$ cat config.mk
export PLATFORM = asap7
export DESIGN_NAME = wb_bus_arbiter_flat
export DESIGN_NICKNAME = d
export VERILOG_FILES = /design/src/rtl/wb_pkg.sv /design/src/rtl/wb_bus_arbiter_if.sv /design/src/rtl/wb_bus_arbiter_rr_pick.sv /design/src/rtl/wb_bus_arbiter.sv /design/src/flat_wrapper.sv
export SDC_FILE = /design/constraint.sdc
export NUM_CORES = 1
export LEC_CHECK = 0
export BUFFER_PORTS_ARGS = -buffer_cell BUFx2_ASAP7_75t_R
export CAP_MARGIN = 10
export CORE_ASPECT_RATIO = 2
export CORE_MARGIN = 1
export CORE_UTILIZATION = 43
export CORNER = WC
export DETAILED_ROUTE_END_ITERATION = 16
export HOLD_SLACK_MARGIN = 3.0
export PLACE_DENSITY = 0.88
export SLEW_MARGIN = 20
export SYNTH_ARGS = -nofsm -noshare
export SYNTH_HDL_FRONTEND = slang
export SYNTH_HIERARCHICAL = 1
export SYNTH_MINIMUM_KEEP_SIZE = 0
export SYNTH_SLANG_ARGS = --single-unit
$ cat constraint.sdc
# times in ps, capacitances in fF
create_clock -name clk_48mhz -period 1030 [get_ports clk_48mhz]
set_input_delay 51.5 -clock clk_48mhz [delete_from_list [all_inputs] [get_ports clk_48mhz]]
set_output_delay 51.5 -clock clk_48mhz [all_outputs]
set_load 1 [all_outputs]
$ cat src/rtl/wb_pkg.sv
// Shared Wishbone definitions: cycle-type codes, arbiter states and index sizing.
package wb_pkg;

  localparam logic [2:0] CTI_CLASSIC = 3'b000;
  localparam logic [2:0] CTI_CONST   = 3'b001;
  localparam logic [2:0] CTI_INCR    = 3'b010;
  localparam logic [2:0] CTI_EOB     = 3'b111;

  typedef enum logic [0:0] {
    StIdle,
    StOwned
  } arb_state_e;

  // Index width for n requesters; never below 1 so a 1-entry index stays legal.
  function automatic int unsigned idx_w(input int unsigned n);
    return (n > 1) ? $clog2(n) : 1;
  endfunction

  localparam int unsigned MaxMasters = 8;
  localparam int unsigned MaxIdxW    = idx_w(MaxMasters);

endpackage

$ cat src/rtl/wb_bus_arbiter_if.sv
// Bundle of requester-side and slave-side Wishbone signals around the arbiter.
interface wb_bus_arbiter_if #(
    parameter int unsigned NUM_MASTERS   = 3,
    parameter int unsigned ADDRESS_WIDTH = 16,
    parameter int unsigned DATA_WIDTH    = 8,
    parameter int unsigned DATA_BYTES    = 1
) ();

    logic [NUM_MASTERS-1:0]               m_cyc_i;
    logic [NUM_MASTERS-1:0]               m_stb_i;
    logic [NUM_MASTERS-1:0]               m_we_i;
    logic [NUM_MASTERS*DATA_BYTES-1:0]    m_sel_i;
    logic [NUM_MASTERS*ADDRESS_WIDTH-1:0] m_adr_i;
    logic [NUM_MASTERS*DATA_WIDTH-1:0]    m_dat_i;
    logic [NUM_MASTERS*3-1:0]             m_cti_i;
    logic [NUM_MASTERS-1:0]               m_ack_o;
    logic [NUM_MASTERS-1:0]               m_err_o;
    logic [NUM_MASTERS-1:0]               m_gnt_o;
    logic [DATA_WIDTH-1:0]                m_dat_o;

    logic                     s_cyc_o;
    logic                     s_stb_o;
    logic                     s_we_o;
    logic [DATA_BYTES-1:0]    s_sel_o;
    logic [ADDRESS_WIDTH-1:0] s_adr_o;
    logic [DATA_WIDTH-1:0]    s_dat_o;
    logic [2:0]               s_cti_o;
    logic                     s_ack_i;
    logic                     s_err_i;
    logic [DATA_WIDTH-1:0]    s_dat_i;

    // Arbiter view.
    modport slave (
        input  m_cyc_i, m_stb_i, m_we_i, m_sel_i, m_adr_i, m_dat_i, m_cti_i,
        output m_ack_o, m_err_o, m_gnt_o, m_dat_o,
        output s_cyc_o, s_stb_o, s_we_o, s_sel_o, s_adr_o, s_dat_o, s_cti_o,
        input  s_ack_i, s_err_i, s_dat_i
    );

    // Environment view: requesters plus the downstream slave.
    modport master (
        output m_cyc_i, m_stb_i, m_we_i, m_sel_i, m_adr_i, m_dat_i, m_cti_i,
        input  m_ack_o, m_err_o, m_gnt_o, m_dat_o,
        input  s_cyc_o, s_stb_o, s_we_o, s_sel_o, s_adr_o, s_dat_o, s_cti_o,
        output s_ack_i, s_err_i, s_dat_i
    );

endinterface

$ cat src/rtl/wb_bus_arbiter_rr_pick.sv
// Combinational round-robin picker: first set request after last_i, wrapping.
module rr_pick
    import wb_pkg::*;
#(
    parameter int unsigned N    = 3,
    parameter int unsigned IdxW = idx_w(N)
) (
    input  logic [N-1:0]    req_i,
    input  logic [IdxW-1:0] last_i,
    output logic [IdxW-1:0] idx_o,
    output logic            valid_o
);

    int unsigned cand;

    always_comb begin
        idx_o   = '0;
        valid_o = 1'b0;
        cand    = 0;
        for (int unsigned i = 1; i <= N; i++) begin
            cand = (32'(last_i) + i) % N;
            if (!valid_o && req_i[cand[IdxW-1:0]]) begin
                valid_o = 1'b1;
                idx_o   = cand[IdxW-1:0];
            end
        end
    end

endmodule

$ cat src/rtl/wb_bus_arbiter.sv
// Round-robin Wishbone arbiter; grant held until the owner drops cyc.
// Optional stall timeout abort enabled by defining WB_ARB_TIMEOUT_EN.
module wb_bus_arbiter
    import wb_pkg::*;
#(
    parameter int unsigned NUM_MASTERS   = 3,
    parameter int unsigned ADDRESS_WIDTH = 16,
    parameter int unsigned DATA_WIDTH    = 8,
    parameter int unsigned DATA_BYTES    = 1,
    parameter int unsigned MAX_WAIT      = 255
) (
    input logic                clk_48mhz,
    input logic                rst,
    wb_bus_arbiter_if.slave    bus
);

    localparam int unsigned IdxW = idx_w(NUM_MASTERS);

    if (NUM_MASTERS < 2 || NUM_MASTERS > MaxMasters || MAX_WAIT < 1) begin : g_param_check
        $fatal(1, "wb_bus_arbiter: unsupported NUM_MASTERS or MAX_WAIT");
    end

    arb_state_e      state_q;
    logic [IdxW-1:0] owner_q;
    logic [IdxW-1:0] last_q;
    logic [IdxW-1:0] pick_idx;
    logic            pick_valid;
    logic            owned;
    logic            timeout;

    rr_pick #(
        .N    (NUM_MASTERS),
        .IdxW (IdxW)
    ) u_rr_pick (
        .req_i   (bus.m_cyc_i),
        .last_i  (last_q),
        .idx_o   (pick_idx),
        .valid_o (pick_valid)
    );

    assign owned = (state_q == StOwned);

`ifdef WB_ARB_TIMEOUT_EN
    localparam int unsigned CntW = ($clog2(MAX_WAIT + 1) > 8) ? $clog2(MAX_WAIT + 1) : 8;

    logic [CntW-1:0] wait_q;
    logic            stb_req;

    assign stb_req = owned && bus.m_stb_i[owner_q];
    // Fires on the MAX_WAIT-th consecutive unanswered strobe cycle.
    assign timeout = stb_req && !bus.s_ack_i && !bus.s_err_i &&
                     (wait_q == CntW'(MAX_WAIT - 1));

    always_ff @(posedge clk_48mhz or posedge rst) begin
        if (rst) begin
            wait_q <= '0;
        end else if (!stb_req || bus.s_ack_i || bus.s_err_i || timeout) begin
            wait_q <= '0;
        end else begin
            wait_q <= wait_q + 1'b1;
        end
    end
`else
    assign timeout = 1'b0;
`endif

    always_ff @(posedge clk_48mhz or posedge rst) begin
        if (rst) begin
            state_q <= StIdle;
            owner_q <= '0;
            last_q  <= IdxW'(NUM_MASTERS - 1);
        end else begin
            unique case (state_q)
                StIdle: begin
                    if (pick_valid) begin
                        state_q <= StOwned;
                        owner_q <= pick_idx;
                        last_q  <= pick_idx;
                    end
                end
                StOwned: begin
                    if (!bus.m_cyc_i[owner_q] || timeout) begin
                        state_q <= StIdle;
                    end
                end
                default: state_q <= StIdle;
            endcase
        end
    end

    always_comb begin
        bus.m_gnt_o = '0;
        bus.m_ack_o = '0;
        bus.m_err_o = '0;
        bus.m_dat_o = bus.s_dat_i;
        bus.s_cyc_o = 1'b0;
        bus.s_stb_o = 1'b0;
        bus.s_we_o  = 1'b0;
        bus.s_sel_o = '0;
        bus.s_adr_o = '0;
        bus.s_dat_o = '0;
        bus.s_cti_o = CTI_CLASSIC;
        if (owned) begin
            bus.m_gnt_o[owner_q] = 1'b1;
            bus.m_ack_o[owner_q] = bus.s_ack_i;
            bus.m_err_o[owner_q] = bus.s_err_i || timeout;
            bus.s_cyc_o = bus.m_cyc_i[owner_q] && !timeout;
            bus.s_stb_o = bus.m_stb_i[owner_q] && !timeout;
            bus.s_we_o  = bus.m_we_i[owner_q];
            bus.s_sel_o = bus.m_sel_i[owner_q*DATA_BYTES +: DATA_BYTES];
            bus.s_adr_o = bus.m_adr_i[owner_q*ADDRESS_WIDTH +: ADDRESS_WIDTH];
            bus.s_dat_o = bus.m_dat_i[owner_q*DATA_WIDTH +: DATA_WIDTH];
            bus.s_cti_o = bus.m_cti_i[owner_q*3 +: 3];
        end
    end

endmodule

$ cat src/flat_wrapper.sv
// flat-port wrapper written by rule: the top's interface ports become plain ports
module wb_bus_arbiter_flat import wb_pkg::*;
#(
    parameter int unsigned NUM_MASTERS   = 3,
    parameter int unsigned ADDRESS_WIDTH = 16,
    parameter int unsigned DATA_WIDTH    = 8,
    parameter int unsigned DATA_BYTES    = 1,
    parameter int unsigned MAX_WAIT      = 255
)
  (clk_48mhz, rst, bus_m_cyc_i, bus_m_stb_i, bus_m_we_i, bus_m_sel_i, bus_m_adr_i, bus_m_dat_i, bus_m_cti_i, bus_m_ack_o, bus_m_err_o, bus_m_gnt_o, bus_m_dat_o, bus_s_cyc_o, bus_s_stb_o, bus_s_we_o, bus_s_sel_o, bus_s_adr_o, bus_s_dat_o, bus_s_cti_o, bus_s_ack_i, bus_s_err_i, bus_s_dat_i);
  wb_bus_arbiter_if #(.NUM_MASTERS(NUM_MASTERS), .ADDRESS_WIDTH(ADDRESS_WIDTH), .DATA_WIDTH(DATA_WIDTH), .DATA_BYTES(DATA_BYTES)) bus_i ();
  input logic clk_48mhz;
  input logic rst;
  input wire logic [$bits(bus_i.m_cyc_i)-1:0] bus_m_cyc_i;
  input wire logic [$bits(bus_i.m_stb_i)-1:0] bus_m_stb_i;
  input wire logic [$bits(bus_i.m_we_i)-1:0] bus_m_we_i;
  input wire logic [$bits(bus_i.m_sel_i)-1:0] bus_m_sel_i;
  input wire logic [$bits(bus_i.m_adr_i)-1:0] bus_m_adr_i;
  input wire logic [$bits(bus_i.m_dat_i)-1:0] bus_m_dat_i;
  input wire logic [$bits(bus_i.m_cti_i)-1:0] bus_m_cti_i;
  output wire logic [$bits(bus_i.m_ack_o)-1:0] bus_m_ack_o;
  output wire logic [$bits(bus_i.m_err_o)-1:0] bus_m_err_o;
  output wire logic [$bits(bus_i.m_gnt_o)-1:0] bus_m_gnt_o;
  output wire logic [$bits(bus_i.m_dat_o)-1:0] bus_m_dat_o;
  output wire logic [$bits(bus_i.s_cyc_o)-1:0] bus_s_cyc_o;
  output wire logic [$bits(bus_i.s_stb_o)-1:0] bus_s_stb_o;
  output wire logic [$bits(bus_i.s_we_o)-1:0] bus_s_we_o;
  output wire logic [$bits(bus_i.s_sel_o)-1:0] bus_s_sel_o;
  output wire logic [$bits(bus_i.s_adr_o)-1:0] bus_s_adr_o;
  output wire logic [$bits(bus_i.s_dat_o)-1:0] bus_s_dat_o;
  output wire logic [$bits(bus_i.s_cti_o)-1:0] bus_s_cti_o;
  input wire logic [$bits(bus_i.s_ack_i)-1:0] bus_s_ack_i;
  input wire logic [$bits(bus_i.s_err_i)-1:0] bus_s_err_i;
  input wire logic [$bits(bus_i.s_dat_i)-1:0] bus_s_dat_i;
  assign bus_i.m_cyc_i = bus_m_cyc_i;
  assign bus_i.m_stb_i = bus_m_stb_i;
  assign bus_i.m_we_i = bus_m_we_i;
  assign bus_i.m_sel_i = bus_m_sel_i;
  assign bus_i.m_adr_i = bus_m_adr_i;
  assign bus_i.m_dat_i = bus_m_dat_i;
  assign bus_i.m_cti_i = bus_m_cti_i;
  assign bus_m_ack_o = bus_i.m_ack_o;
  assign bus_m_err_o = bus_i.m_err_o;
  assign bus_m_gnt_o = bus_i.m_gnt_o;
  assign bus_m_dat_o = bus_i.m_dat_o;
  assign bus_s_cyc_o = bus_i.s_cyc_o;
  assign bus_s_stb_o = bus_i.s_stb_o;
  assign bus_s_we_o = bus_i.s_we_o;
  assign bus_s_sel_o = bus_i.s_sel_o;
  assign bus_s_adr_o = bus_i.s_adr_o;
  assign bus_s_dat_o = bus_i.s_dat_o;
  assign bus_s_cti_o = bus_i.s_cti_o;
  assign bus_i.s_ack_i = bus_s_ack_i;
  assign bus_i.s_err_i = bus_s_err_i;
  assign bus_i.s_dat_i = bus_s_dat_i;
  wb_bus_arbiter #(.NUM_MASTERS(NUM_MASTERS), .ADDRESS_WIDTH(ADDRESS_WIDTH), .DATA_WIDTH(DATA_WIDTH), .DATA_BYTES(DATA_BYTES), .MAX_WAIT(MAX_WAIT)) u_core (.clk_48mhz(clk_48mhz), .rst(rst), .bus(bus_i));
endmodule
* Word level (Yosys, flattened, before mapping)
Index checks and enable logic that the tools add are counted.
Cells by class: add/subtract/negate cells 3, shifts and indexed selects 4, bitwise operators 3, reductions and logical operators 6, div/mod/pow operators 3, multiplexer cells 33, order comparisons 5, multipliers 1
Operators by type and width (number):
- $mod 32x2->32 const B | 3
- $shiftx 48x7->16 | 1
- $shiftx 24x6->8 | 1
- $mux 1 | 16
- $mux 16 | 1
- $bmux 1 s2 | 6
- $lt 2x3->1 const B | 4
- $mux 3 | 4
- $shiftx 9x5->3 | 1
- $mux 8 | 1
- $add 2x2->3 const B | 2
- $and 3x3->3 | 2
- $mux 2 | 3
- $mul 2x2->4 const B | 1
- $add 2x1->3 const B | 1
- $logic_and 1x1->1 | 3
- $shiftx 3x3->1 | 1
- $demux 1 s2 | 1
- $ge 2x1->1 const B | 1
- $logic_not 1->1 | 2
- $pmux 1 s2 | 1
- $reduce_and 2->1 | 1
- $not 1->1 | 1
Storage, ports and cells: input port bits 105, output and inout port bits 48, register bits after elaboration 5

* Logic depth before layout (Yosys ltp)
Gate-level depths: netlist (run 1).
depth after elaboration 13, depth in mapped cells 7, depth with buffers taken out 5

* Cells and area by module
The synthesis (run 1) kept the hierarchy.
Modules (own cells, without submodules):
- wb_bus_arbiter | sequential area each 1.516 µm², cells an instance 212, area an instance 20.339 µm², times used 1
- rr_pick | sequential area each 0.000 µm², cells an instance 11, area an instance 1.050 µm², times used 1

* Worst setup path after synthesis (run 1)
No wires, ideal clock.
kind flip-flop to flip-flop, start register u_core/owner_q[0] (netlist name), end register u_core.owner_q[0], required time 1018.0 ps, buffers on the path 2, arrival 373.4 ps, slack 644.6 ps, stages on the path, launching flop included 8, path through DFFASRHQNx1 > INVx1 > BUFx3 > INVx1 > OR3x1 > OA211x2 > BUFx6f > OA21x2
RTL lines:
- end signal: assignment | line wb_bus_arbiter.sv:77 | owner_q <= pick_idx;
- end: declaration | line wb_bus_arbiter.sv:24 | logic [IdxW-1:0] owner_q;

* Worst setup path after layout (run 1)
start register u_core.owner_q[0], end output port bus_s_we_o
Between the ends: cells in the longest elaborated chain, start to end 3
RTL lines:
- $bmux 1 s2 | line wb_bus_arbiter.sv:109 | bus.s_we_o = bus.m_we_i[owner_q];
- $mux 1 (not written as such) | line wb_bus_arbiter.sv:109
- $mux 1 | line wb_bus_arbiter.sv:103 | if (owned) begin
- end: declaration | line flat_wrapper.sv:27 | output wire logic [$bits(bus_i.s_we_o)-1:0] bus_s_we_o;
No other way between the ends. The select of a mux whose other input is x is not followed.

==> results of run 1 <==
state kept, by name, summed over array words and instances, names as in the netlist:
register and cells:
u_core/owned 1, u_core/last_q 1, u_core/owner_q 2
cell usage in the layout, fill, tap and decap left out:
cell | synthesis | routed
OA211x2 | 32 | 32
AND4x1 | 1 | 1
INVx1 | 6 | 4
OR3x1 | 2 | 2
AO21x1 | 62 | 62
TIEHIx1 | 1 | 4
NOR2x1 | 2 | 2
AOI21x1 | 3 | 3
INVx2 | 0 | 2
AND3x1 | 3 | 3
AND2x2 | 38 | 38
AO221x1 | 1 | 1
NAND2x1 | 4 | 4
OA21x2 | 1 | 1
BUFx2 | 46 | 142
DFFASRHQNx1 | 4 | 4
final cells by class:
cell class              count  area [um2]
fillers                   295       19.19
multi-input cells         149       14.14
repair buffers            139       10.13
well taps                  72       2.100
flip-flops and latches      4       1.516
inverters                   6      0.2916
clock buffers               3      0.2187
tie cells                   4      0.1750
worst paths after layout:
check / cells past startpoint / end / slack (ps) / startpoint
setup reg to reg: 5 / u_core/owner_q[0] / 539 / u_core/owner_q[0]
hold reg to reg: 1 / u_core/last_q[1] / 87 / u_core/last_q[1]
hold / removal: 2 / u_core/owned / 13 / rst
setup / recovery: 5 / bus_s_we_o / 443 / u_core/owner_q[0]
min in group clk_48mhz: 3 / u_core/owned / 75 / bus_m_cyc_i[2]
max in group asynchronous: 2 / u_core/last_q[1] / 974 / rst
Yosys cell counts (all sizes together):
master and number:
NAND2 4, OR3 2, AND2 38, BUF 63, TIEHI 1, AND4 1
AO21 62, OA211 32, INV 6, AO221 1, AOI21 3, AND3 3
NOR2 2, OA21 1, DFFASRHQN 4
metrics by stage:
stage	worst slack, ps	cell area (um2)
after global placement	503.7	28.36
after CTS	444.6	28.58
final	442.7	28.58
after global routing	422.0	28.58
after floorplan	644.6	21.52
after detailed placement	499.7	28.36
kinds of logic after synthesis:
logic type | after synthesis
buffers and inverters | 69
AOI/OAI and AO/OA | 99
DFF | 4
other | 1
and+or+nand+nor | 50
power groups by stage:
stage	combinational (mW)	clock, mW	sequential (mW)
final	0.117	0.00363	0.0104
after global routing	0.123	0.00388	0.0108
after global placement	0.116	0	0.0104
after floorplan	0.118	0	0.00820
after CTS	0.118	0.00365	0.0104
after detailed placement	0.118	0	0.0105
routing by layer:
metal  wire length, um  GRT usage  vias to the layer above
M4                  63    0.03063                       96
M5                  98    0.08487                        0
M3                 293     0.1820                      185
M6                   0          0                        0
M2                 187     0.1504                     1085
M7                   0          0                        -
M1                   -          -                      899
worst reg2reg max path, stage delays in order, from the launching register on:
cell	delay (ps)
DFFASRHQNx1	167
INVx2	139
INVx1	39
OR3x1	47
OA211x2	54
OA21x2	38
==> results.txt, run 1 <==
Run status: completed
Worst slew pin tran: 214.5 ps
Hpwl dp: 531.1 um
Die ar.: 83.66 um2
Tot Pwr: 131.1 uW
Routed Antenna Nets: 0
Pwr Density: 4587 nW/um2
Flop pwr share: 0.080
N_diodes: 0
Peak VDD IR: 1.716 mV
Htree depth: 1
Area growth, synth to finish: 33.61%
CP endpoint kind: output pin
Io pins: 153
Leak Pwr: 343.4 nW
Post-Syn Area: 21.39 um2
Psw: 54.87 uW
Logic pwr share: 0.893
Slowest CP cell: DFFASRHQNx1
TritonCTS buffer count: 3
Crit path launch type: flip-flop
Num rows: 36
Final Hold Viols: 0
CTS tree: done
RSZ-0062 raised after global routing: false
Final setup TNS: 0 ps
CTS clock-pin slew for the worst setup and hold paths: 15 ps
Adder-cell share of the synthesized area: 0
Util after Layout: 0.5983
Post-DR vias/cell: 6.008
Fraction of layout instances using a drive strength above 1: 0.7049
Crit-path max FO: 46
Largest net degree at the start of global routing: 47
Remaining global-route overflow: 0
CP cell instances: BUFx2 -> AND2x2 -> AO21x1 -> OA211x2 -> BUFx2
DR pass1 iterations: 3
Main combinational cell family by area after synthesis: compound AO/OA/AOI/OAI gates
Final setup fails: 0
CP arrival: 536 ps
WL per Instance: 1.703 um
Switching Share: 0.4185
Period Utilization, post-route: 0.5702
Worst rel slew slack: 0.3296
Die width: 6.987 um
Effective utilization at floorplan: 0.4478
Final-report max-slew violation count: 0
CTS root buffer: BUFx2
Skew final: 2.674 ps
Worst skew pair latency: 50 ps
Worst endpoint required time: 979 ps
Simple-Gate Fraction of Synth Area: 0.2052
Hold_ws: 13.10 ps
Clock buffer depth: 2
Synth cell types: 18
Syn. warnings: 34
First-pass GRT wire length: 1016 um
Post-cts sizing count: 0
Post-synthesis compound-gate area fraction: 0.4560
Drc violations: 0
Die height: 11.97 um
Total GRT Usage: 0.09145
Post-CTS setup buffers: 0
Top post-synthesis cells by area: AO21x1 (25%), OA211x2 (17%), BUFx2 (16%), AND2x2 (16%), DFFASRHQNx1 (7.1%)
CP most frequent cell: BUFx2
Yosys reg bits: 4
Dpl cells: 374
Fmax: 1703 MHz
Synth area leader: AO21x1
Int Pwr: 75.88 uW
Clock share of power: 0.028
Initial DRC count: 22
Yosys top cell area share: 0.2536
Avg Inst Size Synth: 0.09591 um2
Type of the worst min-delay path: in2async
Vias in the first global route: 2,334
Non-Filler Instances: 377
Routed vias: 2,265
Delay of the slowest critical-path stage: 167 ps
Worst Setup Path Type: reg2out
Core Region: 47.76 um2
Sequential share of the synthesized area: 0.07089
IO Port Bufs: 136
Max-cap violations: 0
Routability Congestion: 0.5245
Crit-path leading delay family: flip-flops
Fin crit period: 587.3 ps
Hold_buf cts: 0
CP Buf/Inv Count: 2
Clock Sinks: 4
Cell count after synthesis: 223
Final #Nets: 412
Final WL: 642 um
XOR/XNOR Fraction of Synth Area: 0
Note: power is estimated with default switching activity, not from simulation.
==> run 2: changes to the inputs <==
--- a/config.mk
+++ b/config.mk
@@ -5,15 +5,16 @@
 export SDC_FILE = /design/constraint.sdc
 export NUM_CORES = 1
 export LEC_CHECK = 0
+export ABC_AREA = 1
 export BUFFER_PORTS_ARGS = -buffer_cell BUFx2_ASAP7_75t_R
 export CAP_MARGIN = 10
 export CORE_ASPECT_RATIO = 2
 export CORE_MARGIN = 1
-export CORE_UTILIZATION = 43
+export CORE_UTILIZATION = 36
 export CORNER = WC
 export DETAILED_ROUTE_END_ITERATION = 16
 export HOLD_SLACK_MARGIN = 3.0
-export PLACE_DENSITY = 0.88
+export PLACE_DENSITY = 0.79
 export SLEW_MARGIN = 20
 export SYNTH_ARGS = -nofsm -noshare
 export SYNTH_HDL_FRONTEND = slang
==> constraint.sdc (replaced) <==
# times in ps, capacitances in fF
create_clock -name clk_48mhz -period 540 [get_ports clk_48mhz]
set_input_delay 27 -clock clk_48mhz [delete_from_list [all_inputs] [get_ports clk_48mhz]]
set_output_delay 27 -clock clk_48mhz [all_outputs]
set_load 1 [all_outputs]
==> results.txt, run 2 <==
Routed Antenna Nets: 0 (unchanged)
Synth area leader: AOI22x1
Type of the worst min-delay path: in2async
Skew final: 1.534 ps (-1.140 ps)
Final Hold Viols: 0 (unchanged)
Final-report max-slew violation count: 0 (unchanged)
Async set-reset flop share out of synthesis: 1.000 (unchanged)
Initial DRC count: 24 (+9.1%)
Htree depth: 1 (unchanged)
RSZ-0062 raised after global routing: false
CTS clock-pin slew for the worst setup and hold paths: 16 ps (about the same)
Leak Pwr: 344.2 nW (+0.22%)
Logic pwr share: 0.890 (-0.003)
Clock share of power: 0.045 (+0.017)
XOR/XNOR Fraction of Synth Area: 0 (unchanged)
CP arrival: 444 ps (-92 ps)
Core Region: 58.32 um2 (+22%)
Most frequent cells in the layout: BUFx2 (139), NAND2x1 (37), AOI22x1 (30)
Total GRT Usage: 0.08107 (-0.01038)
IO Port Bufs: 136 (unchanged)
DR WL M3: 265 um (-9.6%)
Sequential share of the synthesized area: 0.07041 (-0.0004800)
Pwr Density: 7455 nW/um2 (+63%)
DR WL M4: 123 um (+95%)
Largest net degree at the start of global routing: 33 (-30%)
Worst Setup Slack, final: 69.07 ps (-373.6 ps)
First-pass GRT wire length: 1058 um (+4.1%)
Adder-cell share of the synthesized area: 0 (unchanged)
Simple-Gate Fraction of Synth Area: 0.3392 (+0.1340)
Tot Pwr: 237.4 uW (+81%)
Setup WS pre-CTS: 82.59 ps (-417.2 ps)
Worst endpoint required time: 513 ps (-466 ps)
Slowest CP cell: DFFASRHQNx1
CTS tree: done
Crit path launch type: flip-flop
Routability Congestion: 0.5381 (+2.6%)
Final #Nets: 410 (-0.49%)
Yosys reg bits: 4 (unchanged)
Hpwl dp: 557.4 um (+5.0%)
Util after Layout: 0.5460 (-0.05229)
Clock buffer depth: 2 (unchanged)
Top-count cell post-synth: NAND2x1
TritonCTS buffer count: 3 (unchanged)
Fin crit period: 470.9 ps
Syn. warnings: 34 (unchanged)
Commonest cells post-synth: NAND2x1 (37), AOI22x1 (30), AOI21x1 (23)
Fmax: 2123 MHz
Synth cell types: 30 (+12)
Psw: 129.9 uW (+140%)
Top post-synthesis cells by area: AOI22x1 (20%), NAND2x1 (15%), AOI21x1 (12%), DFFASRHQNx1 (7.0%), OAI21x1 (6.0%)
Worst rel slew slack: 0.3234 (-0.006132)
WL per Instance: 1.710 um (+0.43%)
Post-DR vias/cell: 5.702 (-5.1%)
Fillers: 317 (+7.5%)
Worst slew pin tran: 216.5 ps (+1.962 ps)
Vias in the first global route: 2,182 (-6.5%)
Register area: 1.516 um2 (unchanged)
Int Pwr: 107.2 uW (+41%)
DR pass1 iterations: 2 (-1)
Ys flop type: DFFASRHQNx1
Die height: 12.94 um (+8.0%)
Run status: completed
Crit-path max FO: 20 (-57%)
Avg Inst Size Synth: 0.1190 um2 (+24%)
Io pins: 153 (unchanged)
Clock Sinks: 4 (unchanged)
Num rows: 40 (+11%)
Die ar.: 96.61 um2 (+15%)
Delay of the slowest critical-path stage: 111 ps (-56 ps)
Cell count after synthesis: 181 (-19%)
Max-cap violations: 0 (unchanged)
Final WL: 655 um (+2.0%)
Final setup fails: 0 (unchanged)
Largest Register: u_core/owner_q
Worst Setup Path Type: reg2out
Worst skew pair latency: 63 ps (+14 ps)
Final setup TNS: 0 ps (unchanged)
Die width: 7.468 um (+6.9%)
Remaining global-route overflow: 0 (unchanged)
CP cell instances: INVx5 -> NOR2x2 -> BUFx6f -> AOI22x1 -> AOI21x1 -> BUFx2
Routed M2 length: 246 um (+32%)
Fraction of layout instances using a drive strength above 1: 0.5281 (-0.1769)
Main combinational cell family by area after synthesis: compound AO/OA/AOI/OAI gates
Period Utilization, post-route: 0.8721
CP endpoint kind: output pin
Effective utilization at floorplan: 0.3693 (-0.07855)
CTS root buffer: BUFx4
Switching Share: 0.5472 (+0.1286)
Routed vias: 2,184 (-3.6%)
Post-Syn Area: 21.54 um2 (+0.68%)
Drc violations: 0 (unchanged)
Yosys top cell area share: 0.2031 (-0.05046)
Peak VDD IR: 3.757 mV (+120%)
Max reg flops: 2 (unchanged)
Multi-input logic area: 15.91 um2 (+12%)
Most common library cell in the layout ignoring fill and taps: BUFx2
Post-synthesis compound-gate area fraction: 0.3995 (-0.05657)
Area growth, synth to finish: 47.86%
Flop pwr share: 0.065 (-0.015)
N_diodes: 0 (unchanged)
run 2: power groups by stage:
stage	registers, mW	logic (mW)	clock network, mW
CTS	0.0155	0.212	0.0107
floorplan	0.0134	0.175	0
finish	0.0154	0.211	0.0106
global route	0.0158	0.222	0.0110
global placement	0.0155	0.209	0
detailed placement	0.0156	0.212	0
run 2: path summary, 6_finish.rpt:
path                              startpoint               end  slack (ps)  depth (start not counted)
max                        u_core/owner_q[0]    bus_s_adr_o[9]          69                          6
min                                      rst      u_core/owned          29                          4
max reg2reg                 u_core/last_q[1]  u_core/last_q[1]          86                          9
min reg2reg                     u_core/owned      u_core/owned         143                          3
max in group asynchronous                rst  u_core/last_q[1]         469                          4
min in group clk_48mhz        bus_m_cyc_i[2]      u_core/owned          42                          4
run 2: cells by family after synthesis:
kind of cell / count (synthesis)
buf+inv: 39
other cells: 1
compound gates: 67
flops: 4
simple gates: 70
run 2: what timing repair did:
action                                 4_1_cts  5_1_grt
resized for setup                            0        0
endpoints found under the hold margin        4        0
hold buffers                                 2        0
setup buffers                                0        0
run 2: critical path, delay by kind of cell (launching register included):
kind	cells	cell delay [ps]
buffers and inverters	3	149
and+or+nand+nor	1	59
DFF	1	111
AOI/OAI and AO/OA	2	52
run 2: metal layers:
| metal | vias to the layer above | part of all wire | global-route usage |
|---|---|---|---|
| M7 | - | 0 | 0 |
| M6 | 0 | 0 | 0.001312 |
| M5 | 4 | 0.029 | 0.01612 |
| M4 | 31 | 0.19 | 0.05458 |
| M3 | 189 | 0.40 | 0.1404 |
| M2 | 1093 | 0.38 | 0.1889 |
| M1 | 867 | - | - |
run 2: cell type report:
class                   instances  share of cell area
inverters                      14             0.03892
multi-input cells             137              0.4995
well taps                      80             0.07326
flip-flops and latches          4             0.04762
repair buffers                141              0.3256
clock buffers                   3            0.009615
tie cells                       4            0.005495
run 2: metrics by stage:
step	hold WS, ps	std cells	area, um2
floorplan	12.13	184	21.67
detailed placement	42.81	378	31.39
finish	29.37	383	31.84
global placement	41.78	378	31.39
CTS	27.20	383	31.84
global route	31.58	383	31.84
==> run 3: changes to the inputs <==
--- a/config.mk
+++ b/config.mk
@@ -15,6 +15,7 @@
 export DETAILED_ROUTE_END_ITERATION = 16
 export HOLD_SLACK_MARGIN = 3.0
 export PLACE_DENSITY = 0.79
+export RECOVER_POWER = 50
 export SLEW_MARGIN = 20
 export SYNTH_ARGS = -nofsm -noshare
 export SYNTH_HDL_FRONTEND = slang
==> results.txt, run 3 (synthesis results as in run 2) <==
Final-report max-slew violation count: 0 (unchanged)
Effective utilization at floorplan: 0.3693 (unchanged)
R2r worst-path depth: 9 (unchanged)
First-pass GRT wire length: 1058 um (unchanged)
Worst skew pair latency: 63 ps (about the same)
Final Hold Viols: 0 (unchanged)
Worst endpoint required time: 513 ps (about the same)
Routed vias: 2,181 (-0.14%)
Final WL: 658 um (+0.46%)
Core Region: 58.32 um2 (unchanged)
Fin crit period: 469.4 ps (-1.560 ps)
DR pass1 iterations: 2 (unchanged)
Crit-path max FO: 20 (unchanged)
Final setup fails: 0 (unchanged)
Period Utilization, post-route: 0.8692 (-0.002890)
CP endpoint kind: output pin
Crit path launch type: flip-flop
Fraction of layout instances using a drive strength above 1: 0.5248 (-0.003300)
Tot Pwr: 236.8 uW (-0.27%)
Remaining global-route overflow: 0 (unchanged)
Largest Register: u_core/owner_q
Vias in the first global route: 2,182 (unchanged)
Non-Filler Instances: 383 (unchanged)
Final #Nets: 410 (unchanged)
RSZ-0062 raised after global routing: false
CTS tree: done
Most common library cell in the layout ignoring fill and taps: BUFx2
N_diodes: 0 (unchanged)
Io pins: 153 (unchanged)
TritonCTS buffer count: 3 (unchanged)
Crit path from: u_core/owner_q[0]
CTS clock-pin slew for the worst setup and hold paths: 16 ps (about the same)
Clock buffer depth: 2 (unchanged)
Post-cts sizing count: 0 (unchanged)
Type of the worst min-delay path: in2async
Post-DR vias/cell: 5.695 (-0.14%)
Hpwl dp: 557.4 um (unchanged)
Routed Antenna Nets: 0 (unchanged)
Worst Setup Path Type: reg2out
CTS root buffer: BUFx4
Routability Congestion: 0.5381 (unchanged)
Most frequent cells in the layout: BUFx2 (139), NAND2x1 (37), AOI22x1 (30)
Clock Sinks: 4 (unchanged)
Drc violations: 0 (unchanged)
Die ar.: 96.61 um2 (unchanged)
Skew final: 1.566 ps (+0.03230 ps)
Run status: completed
Fmax: 2131 MHz (+0.33%)
WL per Instance: 1.718 um (+0.46%)
Reg2reg start: u_core/last_q[1]
Die height: 12.94 um (unchanged)
Worst rel slew slack: 0.3229 (-0.0005810)
Total GRT Usage: 0.08107 (unchanged)
Pwr Density: 7462 nW/um2 (about the same)
Dpl cells: 378 (unchanged)
Htree depth: 1 (unchanged)
IO Port Bufs: 136 (unchanged)
Max reg flops: 2 (unchanged)
Util after Layout: 0.5440 (-0.002000)
Final setup TNS: 0 ps (unchanged)
Area growth, synth to finish: 47.32%
Worst slew pin tran: 216.7 ps (+0.1858 ps)
Num rows: 40 (unchanged)
Die width: 7.468 um (unchanged)
CP arrival: 442 ps (-2 ps)
Peak VDD IR: 3.754 mV (about the same)
Max-cap violations: 0 (unchanged)
Initial DRC count: 27 (+13%)
Largest net degree at the start of global routing: 33 (unchanged)
Leak Pwr: 341.7 nW (-0.73%)
[run 3: cell types whose count changed in the layout (fill, tap and decap cells not counted)]
cell,change
AND3x1,+1
AND3x4,-1
[run 3: worst paths after layout]
check,end,slack [ps]
min in group clk_48mhz,u_core/owned,42
min,u_core/owned,29
max reg2reg,u_core/last_q[1],86
min reg2reg,u_core/owned,142
max,bus_s_adr_o[9],71
max in group asynchronous,u_core/last_q[1],469
[run 3: cell type report]
type | count | area (um2)
Fill cell | 319 | 26.59
Multi-Input combinational cell | 137 | 15.79
Timing Repair Buffer | 141 | 10.37
Tap cell | 80 | 2.333
Sequential cell | 4 | 1.516
Inverter | 14 | 1.239
Clock buffer | 3 | 0.3062
Tie cell | 4 | 0.1750
[run 3: through the flow]
step	hold WS [ps]	instance area (um2)	worst slack, ps
2_1_floorplan	12.13	21.67	141.3
3_3_place_gp	41.78	31.39	92.86
3_5_place_dp	42.81	31.39	82.59
4_1_cts	27.20	31.84	69.82
5_1_grt	31.58	31.73	56.58
6_report	29.33	31.73	70.63
[run 3: per-layer routing]
layer	vias to the layer above	GRT usage	wire [um]
M7	-	0	0
M1	867	-	-
M5	4	0.01612	19
M2	1084	0.1889	247
M3	195	0.1404	267
M4	31	0.05458	123
M6	0	0.001312	0
[run 3: critical path, stage by stage, from the launching register on]
cell	delay, ps
DFFASRHQNx1	111
INVx5	44
NOR2x2	59
BUFx6f	64
AOI22x1	31
AOI21x1	21
BUFx2	41
[run 3: where the power goes]
group | total (mW) | leakage [nW] | switching (mW) | internal (mW)
clock network | 0.0106 | 4.95 | 0.00292 | 0.00773
logic | 0.211 | 328 | 0.122 | 0.0881
registers | 0.0154 | 9.01 | 0.00444 | 0.0109
[run 3: timing repair]
item                                   CTS  global route
endpoints found under the hold margin    4             0
hold buffers                             2             0
setup buffers                            0             0
